[src/rtl/mem_pkg.sv]
// ---------------------------------------------------------------------------
// | mem_pkg                                                                 |
// | Shared state encoding and constants for the memory-access stage.        |
// | Revision: 1.0                                                           |
// ---------------------------------------------------------------------------
`default_nettype none

package mem_pkg;

  typedef enum logic [1:0] {
    IDLE   = 2'd0,
    ACCESS = 2'd1,
    HALT   = 2'd2
  } state_t;

  localparam int C_DEFAULT_TIMEOUT = 16;

  // Low address bits that must be zero for a doubleword-aligned access
  localparam int C_ALIGN_BITS = 3;

endpackage

`default_nettype wire

[src/rtl/ack_timer.sv]
// ---------------------------------------------------------------------------
// | ack_timer                                                               |
// | Saturating wait counter; done flags the last allowed ACCESS cycle.      |
// | Revision: 1.0                                                           |
// ---------------------------------------------------------------------------
`default_nettype none

module ack_timer
  import mem_pkg::*;
#(
  parameter int TIMEOUT = C_DEFAULT_TIMEOUT
) (
  input  logic clk,
  input  logic reset,
  input  logic clear,
  input  logic enable,
  output logic done
);

  localparam int C_W = (TIMEOUT > 1) ? $clog2(TIMEOUT) : 1;
  localparam logic [C_W-1:0] C_LAST = C_W'(TIMEOUT - 1);

  logic [C_W-1:0] count_q;
  logic [C_W-1:0] count_d;

  assign done = (count_q == C_LAST);

  always_comb begin
    count_d = count_q;
    if (clear) begin
      count_d = '0;
    end else if (enable && !done) begin
      count_d = count_q + 1'b1;
    end
  end

  always_ff @(posedge clk) begin
    if (!reset) begin
      count_q <= '0;
    end else begin
      count_q <= count_d;
    end
  end

endmodule

`default_nettype wire

[src/rtl/memory_access.sv]
// ---------------------------------------------------------------------------
// | memory_access                                                           |
// | Pipeline MEM stage: issues data-memory requests, builds the writeback   |
// | bundle and resolves branches; faults halt the stage until reset.        |
// | Revision: 1.0                                                           |
// ---------------------------------------------------------------------------
`default_nettype none

module memory_access
  import mem_pkg::*;
#(
  parameter int N       = 64,
  parameter int TIMEOUT = C_DEFAULT_TIMEOUT
) (
  input  logic         clk,
  input  logic         reset,
  input  logic         ex_valid,
  output logic         ex_ready,
  input  logic [N-1:0] aluResult_E,
  input  logic [N-1:0] writeData_E,
  input  logic [N-1:0] PCBranch_E,
  input  logic         zero_E,
  input  logic         memRead_E,
  input  logic         memWrite_E,
  input  logic         branch_E,
  input  logic         regWrite_E,
  input  logic         memtoReg_E,
  input  logic [4:0]   rd_E,
  output logic         dm_req,
  output logic         dm_we,
  output logic [N-1:0] dm_addr,
  output logic [N-1:0] dm_wdata,
  input  logic         dm_ack,
  input  logic [N-1:0] dm_rdata,
  output logic         wb_valid,
  output logic [N-1:0] readData_W,
  output logic [N-1:0] aluResult_W,
  output logic [4:0]   rd_W,
  output logic         regWrite_W,
  output logic         memtoReg_W,
  output logic         PCSrc_M,
  output logic [N-1:0] PCBranch_M,
  output logic         err_M
);

  state_t         state_q, state_d;
  logic [N-1:0]   alu_q, alu_d;
  logic [N-1:0]   wdata_q, wdata_d;
  logic [N-1:0]   pcbr_q, pcbr_d;
  logic [N-1:0]   rdata_q, rdata_d;
  logic [4:0]     rd_q, rd_d;
  logic           we_q, we_d;
  logic           regwrite_q, regwrite_d;
  logic           memtoreg_q, memtoreg_d;
  logic           take_q, take_d;
  logic           wb_valid_q, wb_valid_d;
  logic           err_q, err_d;

  logic           w_accept;
  logic           w_is_mem;
  logic           w_misaligned;
  logic           w_enter_access;
  logic           w_timer_done;

  // Held low while reset is asserted so no op is taken during reset
  assign ex_ready       = (state_q == IDLE) && reset;
  assign w_accept       = ex_valid && ex_ready;
  assign w_is_mem       = memRead_E || memWrite_E;
  assign w_misaligned   = (aluResult_E[C_ALIGN_BITS-1:0] != '0);
  assign w_enter_access = w_accept && w_is_mem && !w_misaligned;

  ack_timer #(
    .TIMEOUT (TIMEOUT)
  ) u_ack_timer (
    .clk    (clk),
    .reset  (reset),
    .clear  (w_enter_access),
    .enable ((state_q == ACCESS) && !dm_ack),
    .done   (w_timer_done)
  );

  always_comb begin
    state_d    = state_q;
    alu_d      = alu_q;
    wdata_d    = wdata_q;
    pcbr_d     = pcbr_q;
    rdata_d    = rdata_q;
    rd_d       = rd_q;
    we_d       = we_q;
    regwrite_d = regwrite_q;
    memtoreg_d = memtoreg_q;
    take_d     = take_q;
    wb_valid_d = 1'b0;
    err_d      = err_q;

    case (state_q)
      IDLE: begin
        if (w_accept) begin
          alu_d      = aluResult_E;
          wdata_d    = writeData_E;
          pcbr_d     = PCBranch_E;
          rd_d       = rd_E;
          we_d       = memWrite_E;
          regwrite_d = regWrite_E;
          memtoreg_d = memtoReg_E;
          take_d     = branch_E && zero_E;
          if (!w_is_mem) begin
            wb_valid_d = 1'b1;
          end else if (w_misaligned) begin
            regwrite_d = 1'b0;
            take_d     = 1'b0;
            err_d      = 1'b1;
            state_d    = HALT;
          end else begin
            state_d    = ACCESS;
          end
        end
      end
      ACCESS: begin
        // An ack on the final wait cycle still wins over the timeout
        if (dm_ack) begin
          rdata_d    = dm_rdata;
          wb_valid_d = 1'b1;
          state_d    = IDLE;
        end else if (w_timer_done) begin
          regwrite_d = 1'b0;
          take_d     = 1'b0;
          err_d      = 1'b1;
          state_d    = HALT;
        end
      end
      HALT: begin
        state_d = HALT;
      end
      default: begin
        state_d = IDLE;
      end
    endcase
  end

  always_ff @(posedge clk) begin
    if (!reset) begin
      state_q    <= IDLE;
      alu_q      <= '0;
      wdata_q    <= '0;
      pcbr_q     <= '0;
      rdata_q    <= '0;
      rd_q       <= '0;
      we_q       <= 1'b0;
      regwrite_q <= 1'b0;
      memtoreg_q <= 1'b0;
      take_q     <= 1'b0;
      wb_valid_q <= 1'b0;
      err_q      <= 1'b0;
    end else begin
      state_q    <= state_d;
      alu_q      <= alu_d;
      wdata_q    <= wdata_d;
      pcbr_q     <= pcbr_d;
      rdata_q    <= rdata_d;
      rd_q       <= rd_d;
      we_q       <= we_d;
      regwrite_q <= regwrite_d;
      memtoreg_q <= memtoreg_d;
      take_q     <= take_d;
      wb_valid_q <= wb_valid_d;
      err_q      <= err_d;
    end
  end

  assign dm_req      = (state_q == ACCESS);
  assign dm_we       = we_q && (state_q == ACCESS);
  assign dm_addr     = alu_q;
  assign dm_wdata    = wdata_q;
  assign wb_valid    = wb_valid_q;
  assign readData_W  = rdata_q;
  assign aluResult_W = alu_q;
  assign rd_W        = rd_q;
  assign regWrite_W  = regwrite_q;
  assign memtoReg_W  = memtoreg_q;
  assign PCSrc_M     = wb_valid_q && take_q;
  assign PCBranch_M  = pcbr_q;
  assign err_M       = err_q;

endmodule

`default_nettype wire

[config.mk]
export PLATFORM = asap7
export DESIGN_NAME = memory_access
export DESIGN_NICKNAME = d
export VERILOG_FILES = /design/src/rtl/mem_pkg.sv /design/src/rtl/ack_timer.sv /design/src/rtl/memory_access.sv
export SDC_FILE = /design/constraint.sdc
export NUM_CORES = 1
export LEC_CHECK = 0
export BUFFER_PORTS_ARGS = -buffer_cell BUFx2_ASAP7_75t_R
export CORE_ASPECT_RATIO = 0.6
export CORE_MARGIN = 1.2
export CORE_UTILIZATION = 45
export CORNER = TC
export CTS_BUF_LIST = BUFx8_ASAP7_75t_R
export DETAILED_ROUTE_END_ITERATION = 7
export PLACE_DENSITY = 0.77
export SLEW_MARGIN = 5
export SYNTH_ARGS = -nofsm -noshare
export SYNTH_HDL_FRONTEND = slang
export SYNTH_SLANG_ARGS = --single-unit
[constraint.sdc]
# times in ps, capacitances in fF
create_clock -name clk -period 260 [get_ports clk]
set_clock_uncertainty 5 [all_clocks]
set_input_delay 39 -clock clk [delete_from_list [all_inputs] [get_ports clk]]
set_output_delay 39 -clock clk [all_outputs]
set_load 10 [all_outputs]
==> results of run 1 <==
-- worst max-delay path by stage --
stage	from	end	depth (start not counted)
6_report	state_q[0]	dm_we	4
5_1_grt	state_q[0]	dm_we	4
2_1_floorplan	reset	ex_ready	4
4_1_cts	state_q[0]	dm_we	4
3_3_place_gp	state_q[1]	PCBranch_M[50]	5
3_5_place_dp	state_q[1]	aluResult_W[44]	5
-- flip-flops by register name (all words and copies together), names as in the netlist, 2 cells and up --
name,count
aluResult_W,64
PCBranch_M,64
readData_W,64
rd_W,5
state_q,2
u_ack_timer.count_q,4
dm_wdata,64
-- kinds of logic (layout without fill, tap and decap cells) --
kind of cell	Yosys count	in the layout
buf+inv	428	1526
simple gates	298	300
compound gates	275	275
flops	273	273
-- cell usage in the layout, fill, tap and decap left out --
| cell type | instances |
|---|---|
| INVx2 | 4 |
| BUFx5 | 1 |
| AOI21x1 | 1 |
| OR3x1 | 5 |
| OAI21x1 | 3 |
| AO21x1 | 23 |
| BUFx12f | 5 |
| INVx3 | 1 |
| AO21x2 | 180 |
| AND3x4 | 1 |
| NAND2x2 | 3 |
| INVx4 | 2 |
| NOR2x2 | 1 |
| NOR2x1 | 2 |
| NAND2x1 | 68 |
| BUFx3 | 21 |
| BUFx2 | 1147 |
| AND5x1 | 1 |
| AND3x1 | 203 |
| INVx1 | 279 |
| BUFx6f | 21 |
| BUFx8 | 38 |
| BUFx24 | 3 |
| OA211x2 | 66 |
| BUFx4 | 1 |
| AND4x1 | 4 |
| AO32x1 | 2 |
| DFFHQNx1 | 273 |
| OR2x2 | 3 |
| OR2x6 | 1 |
| OR4x1 | 5 |
| AND2x2 | 3 |
| BUFx16f | 3 |
-- metrics by stage --
| step | setup slack, ps | TNS, ps |
|---|---|---|
| 2_1_floorplan | 29.3 | 0 |
| 3_3_place_gp | 14.4 | 0 |
| 3_5_place_dp | 9.33 | 0 |
| 4_1_cts | -20.1 | -48.2 |
| 5_1_grt | -26.6 | -123 |
| 6_report | -17.6 | -39.2 |
-- power by group through the flow --
stage / combinational [µW] / clock [µW] / sequential, µW
6_report: 993 / 944 / 1370
4_1_cts: 920 / 943 / 1370
3_3_place_gp: 812 / 0 / 1410
5_1_grt: 1020 / 991 / 1370
3_5_place_dp: 816 / 0 / 1410
2_1_floorplan: 636 / 0 / 1410
-- what timing repair did --
| item | 4_1_cts | 5_1_grt |
|---|---|---|
| cloned | 0 | 6 |
| endpoints found under the setup margin | 3 | 99 |
| hold buffers | 385 | 163 |
| setup buffers | 4 | 7 |
| hold endpoints to repair | 268 | 84 |
| pin swaps | 2 | 4 |
| resized for setup | 15 | 11 |
-- metal layers --
metal	vias to the layer above	part of all wire, %
M4	481	13
M7	-	0
M3	1655	49
M2	8213	30
M6	0	0
M5	0	8.4
M1	6150	-
-- cell type report --
cell class,count,area share (%)
flip-flops and latches,273,31.8
inverters,273,4.81
well taps,106,1.24
repair buffers,1202,36.9
clock inverters,13,0.262
clock buffers,38,2.66
multi-input cells,575,22.3
-- worst max-delay path, delay by kind of cell (launching register included) --
| family | cells | cell delay, ps |
|---|---|---|
| flops | 1 | 56 |
| simple gates | 1 | 28 |
| buf+inv | 3 | 60 |
==> impl_metrics.py, run 1 <==
metrics = {
    "final_layout": {
        "drive_gt1_share_pct": 63.4,
        "final_core_util_pct": 71.7,
        "antenna_cells": 0,
        "fill_cells": 1333,
        "seqCellArea_um2": 79.6,
        "syn2layout_area_growth_pct": 55.3,
        "instances_no_fill": 2480,
        "multi_input_area_um2": 55.6,
        "final_cell_area_um2": 250,
        "final_nets": 2626,
    },
    "status": {
        "status": "finished, violations left",
        "violations": "negative setup slack",
    },
    "grt": {
        "grt_max_degree": 71,
        "grt_util_m4_pct": 5.59,
        "grt_pass1_vias": 14800,
        "grt_pass1_wl_um": 7880,
        "grtUsageTotal_pct": 13.4,
        "m3_usage_pct": 27.6,
        "grt_util_m2_pct": 26.3,
        "grt_busiest_layer": "M3",
        "grt.overflow.total": 0,
    },
    "routing": {
        "dr_total_vias": 16500,
        "wl_per_cell_um": 2.35,
        "wl_m3_um": 2830,
        "drc": 0,
        "via_per_inst": 6.65,
        "ant_nets": 0,
        "drt_iter0_markers": 423,
        "first_pass_iters": 4,
        "wl_m2_um": 1720,
        "wl_m4_um": 779,
        "wl_um": 5820,
    },
    "critical_path": {
        "crit_fanout": 3,
        "critical_path_arrival_ps": 234,
        "cpPeakStageDelay_ps": 56,
        "r2r-start": "state_q[1]",
        "path_class": "flip-flop to output pin",
        "cp_data_required_time_ps": 216,
        "end_kind": "output pin",
        "reg2reg_to": "readData_W[24]",
        "rrSetupSlack_ps": 3,
        "crit_chain": "BUFx3 -> INVx4 -> AND3x4 -> BUFx12f",
        "cp_slowest_cell": "DFFHQNx1",
        "r2r_cells": 7,
        "crit_path_start_kind": "flip-flop",
    },
    "synth": {
        "yosys.area.top_type": "DFFHQNx1",
        "synth-compound-area-share_pct": 17.9,
        "yosysWarnings": 1,
        "synth-async-reset-ratio_pct": 0,
        "synth-main-ff-cell": "DFFHQNx1",
        "synthAdderAreaFrac_pct": 0,
        "synth_comb_area_leader": "compound AO/OA/AOI/OAI gates",
        "synth_cells": 1274,
        "netlist_top_cells_count": "DFFHQNx1, INVx1, AND3x1",
        "synth-xor-area-share_pct": 0,
        "seq_area_frac_synth_pct": 49.5,
        "ys_ff_latch": 273,
        "synth.most_common_cell": "DFFHQNx1",
        "synth_top_cell_area_share_pct": 49.5,
        "synth_cell_types": 25,
        "netlist_area_um2": 161,
        "syn_avg_cell_area_um2": 0.126,
        "synth_area_leaders": "DFFHQNx1, AO21x2, AND3x1, INVx1, OA211x2",
        "synth_simple_gate_area_share_pct": 16.5,
        "synth_nets": 1545,
    },
    "clocking": {
        "clock_sinks": 273,
        "clock_latency_ps": 86,
        "clk_pin_slew_ps": 16,
        "cts_tree": "done",
        "clock_path_buffers": 3,
        "cts_max_level": 1,
        "ctsRootBufferMaster": "BUFx8",
        "cts_buffers": 30,
    },
    "timing": {
        "timing.final.crit_share_pct": 107,
        "worst_slack_ps": -17.6,
        "whs_ps": 3.31,
        "relSlewSlack_pct": 70.2,
        "period_needed_ps": 278,
        "worstMarginPinSlew_ps": 95.3,
        "grt_setup_unrepaired": "true",
        "fmax_mhz": 3600,
        "hold_violations": 0,
        "setup_viol": 3,
        "drv_slew": 0,
    },
    "pwr": {
        "p_leak_uw": 0.254,
        "p_clk_share_pct": 28.5,
        "intPower_uw": 2230,
        "power_uw": 3310,
        "swShare_pct": 32.7,
        "comb_power_share_pct": 30.0,
        "sequentialPowerShare_pct": 41.5,
        "p_switching_uw": 1080,
        "ir_drop_mv": 4.41,
        "power_density_nw_per_um2": 13200,
    },
    "floorplanning": {
        "die_w_um": 26.8,
        "dieHeight_um": 17.1,
        "core_um2": 349,
        "initial_core_util_pct": 46.2,
        "die_area_um2": 457,
        "ios": 604,
        "fp-row-count": 53,
    },
    "worst_hold_path": {
        "hp-start": "memRead_E",
        "worst_hold_path.endpoint": "wb_valid",
        "holdPathStages": 4,
        "hold_class": "primary input to flip-flop",
    },
    "placed_design": {
        "dp_hpwl_um": 3580,
        "place_area_um2": 199,
        "dp.cells": 1864,
        "io_buffers": 603,
        "place.gp.congestion": 0.584,
    },
    "flow_run": {
        "drv_cap": 0,
    },
}
No activity file was read; power rests on OpenSTA's default activity.
==> run 2: changes to the inputs <==
- SKIP_CTS_REPAIR_TIMING: default -> 1
==> impl_metrics.py, run 2 (synthesis results as in run 1) <==
metrics = {
    "timing": {
        "fmax_mhz": 3510,
        "timing.final.crit_share_pct": 110,
        "drv_slew": 0,
        "relSlewSlack_pct": 71.5,
        "grt_setup_unrepaired": "true",
        "setup_viol": 26,
        "period_needed_ps": 285,
        "hold_violations": 70,
        "worstMarginPinSlew_ps": 91.3,
        "worst_slack_ps": -25.3,
        "whs_ps": -22.8,
    },
    "clocking": {
        "clock_path_buffers": 3,
        "cts_buffers": 30,
        "clock_sinks": 273,
        "clk_pin_slew_ps": 15,
        "cts_max_level": 1,
        "ctsRootBufferMaster": "BUFx8",
        "cts_tree": "done",
        "clock_latency_ps": 85,
    },
    "critical_path": {
        "crit_chain": "BUFx3 -> INVx4 -> AND3x4 -> BUFx12f",
        "rrSetupSlack_ps": -4,
        "r2r_cells": 7,
        "r2r-start": "state_q[1]",
        "end_kind": "output pin",
        "crit_fanout": 4,
        "path_class": "flip-flop to output pin",
        "cpPeakStageDelay_ps": 61,
        "cp_top_family": "buffers and inverters",
        "crit_path_start_kind": "flip-flop",
        "critical_path_arrival_ps": 241,
        "path_buf_inv": 3,
        "cp_data_required_time_ps": 216,
        "reg2reg_to": "PCBranch_M[48]",
        "cp_slowest_cell": "DFFHQNx1",
    },
    "pwr": {
        "intPower_uw": 2210,
        "power_density_nw_per_um2": 13600,
        "sequentialPowerShare_pct": 41.8,
        "comb_power_share_pct": 29.5,
        "p_leak_uw": 0.250,
        "p_clk_share_pct": 28.7,
        "swShare_pct": 32.6,
        "ir_drop_mv": 4.42,
        "p_switching_uw": 1070,
    },
    "floorplanning": {
        "core_um2": 349,
        "fp-row-count": 53,
        "initial_core_util_pct": 46.2,
        "die_w_um": 26.8,
        "dieHeight_um": 17.1,
        "die_area_um2": 457,
        "ios": 604,
    },
    "routing": {
        "wl_per_cell_um": 2.42,
        "first_pass_iters": 4,
        "drc": 0,
        "ant_nets": 0,
        "wl_um": 5660,
        "dr_total_vias": 15800,
        "via_per_inst": 6.72,
        "drt_iter0_markers": 365,
    },
    "status": {
        "status": "finished, violations left",
        "violations": "negative hold slack, negative setup slack",
    },
    "worst_hold_path": {
        "holdPathStages": 2,
        "hp-start": "PCBranch_E[20]",
        "hold_class": "primary input to flip-flop",
        "worst_hold_path.endpoint": "PCBranch_M[20]",
    },
    "final_layout": {
        "final_common_cell": "BUFx2",
        "instances_no_fill": 2343,
        "antenna_cells": 0,
        "fill_cells": 1426,
        "drive_gt1_share_pct": 61.2,
        "final_core_util_pct": 69.5,
        "syn2layout_area_growth_pct": 50.5,
        "final_nets": 2489,
        "final_cell_mix": "BUFx2, INVx1, DFFHQNx1",
    },
    "grt": {
        "grt_pass1_vias": 12400,
        "grtUsageTotal_pct": 11.5,
        "grt_pass1_wl_um": 6760,
        "grt.overflow.total": 0,
        "grt_max_degree": 71,
    },
    "placed_design": {
        "dp.cells": 1864,
        "pre_cts_ws_ps": 9.33,
        "dp_hpwl_um": 3580,
        "io_buffers": 603,
        "place.gp.congestion": 0.584,
    },
    "flow_run": {
        "drv_cap": 0,
    },
}
==> run 2: power by group through the flow <==
stage	logic, µW	registers (µW)	clock network (µW)
floorplan	636	1410	0
global placement	812	1410	0
detailed placement	816	1410	0
CTS	818	1370	943
global route	995	1370	988
finish	970	1370	942
==> run 2: how the worst max path moves through the flow <==
stage | start | end | slack (ps) | cells past startpoint
global route | state_q[0] | dm_we | -37 | 4
global placement | state_q[1] | PCBranch_M[50] | 14 | 5
CTS | state_q[0] | dm_we | -61 | 4
finish | state_q[0] | dm_we | -25 | 4
detailed placement | state_q[1] | aluResult_W[44] | 9 | 5
floorplan | reset | ex_ready | 29 | 4
==> run 2: cell type report <==
cell class | count | area (µm²) | share of cell area, %
Sequential cell | 273 | 79.6 | 32.9
Tap cell | 106 | 3.09 | 1.28
Multi-Input combinational cell | 576 | 55.8 | 23.0
Clock inverter | 13 | 0.656 | 0.271
Timing Repair Buffer | 1064 | 84.4 | 34.8
Clock buffer | 38 | 6.65 | 2.75
Inverter | 273 | 12.0 | 4.97
==> run 2: through the flow <==
| step | setup TNS, ps | cell area (µm²) | total power [µW] |
|---|---|---|---|
| floorplan | 0 | 161 | 2040 |
| global placement | 0 | 199 | 2220 |
| detailed placement | 0 | 199 | 2230 |
| CTS | -164 | 207 | 3130 |
| global route | -714 | 242 | 3360 |
| finish | -104 | 242 | 3280 |
==> run 2: per-layer routing <==
metal  track usage, %  vias to the layer above  routed length (µm)
M6                  0                        0                   0
M7                  0                        -                   0
M5               7.35                        0                 501
M1                  -                     5877                   -
M4               6.04                      462                 717
M3               20.4                     1519                2640
M2               23.4                     7893                1800
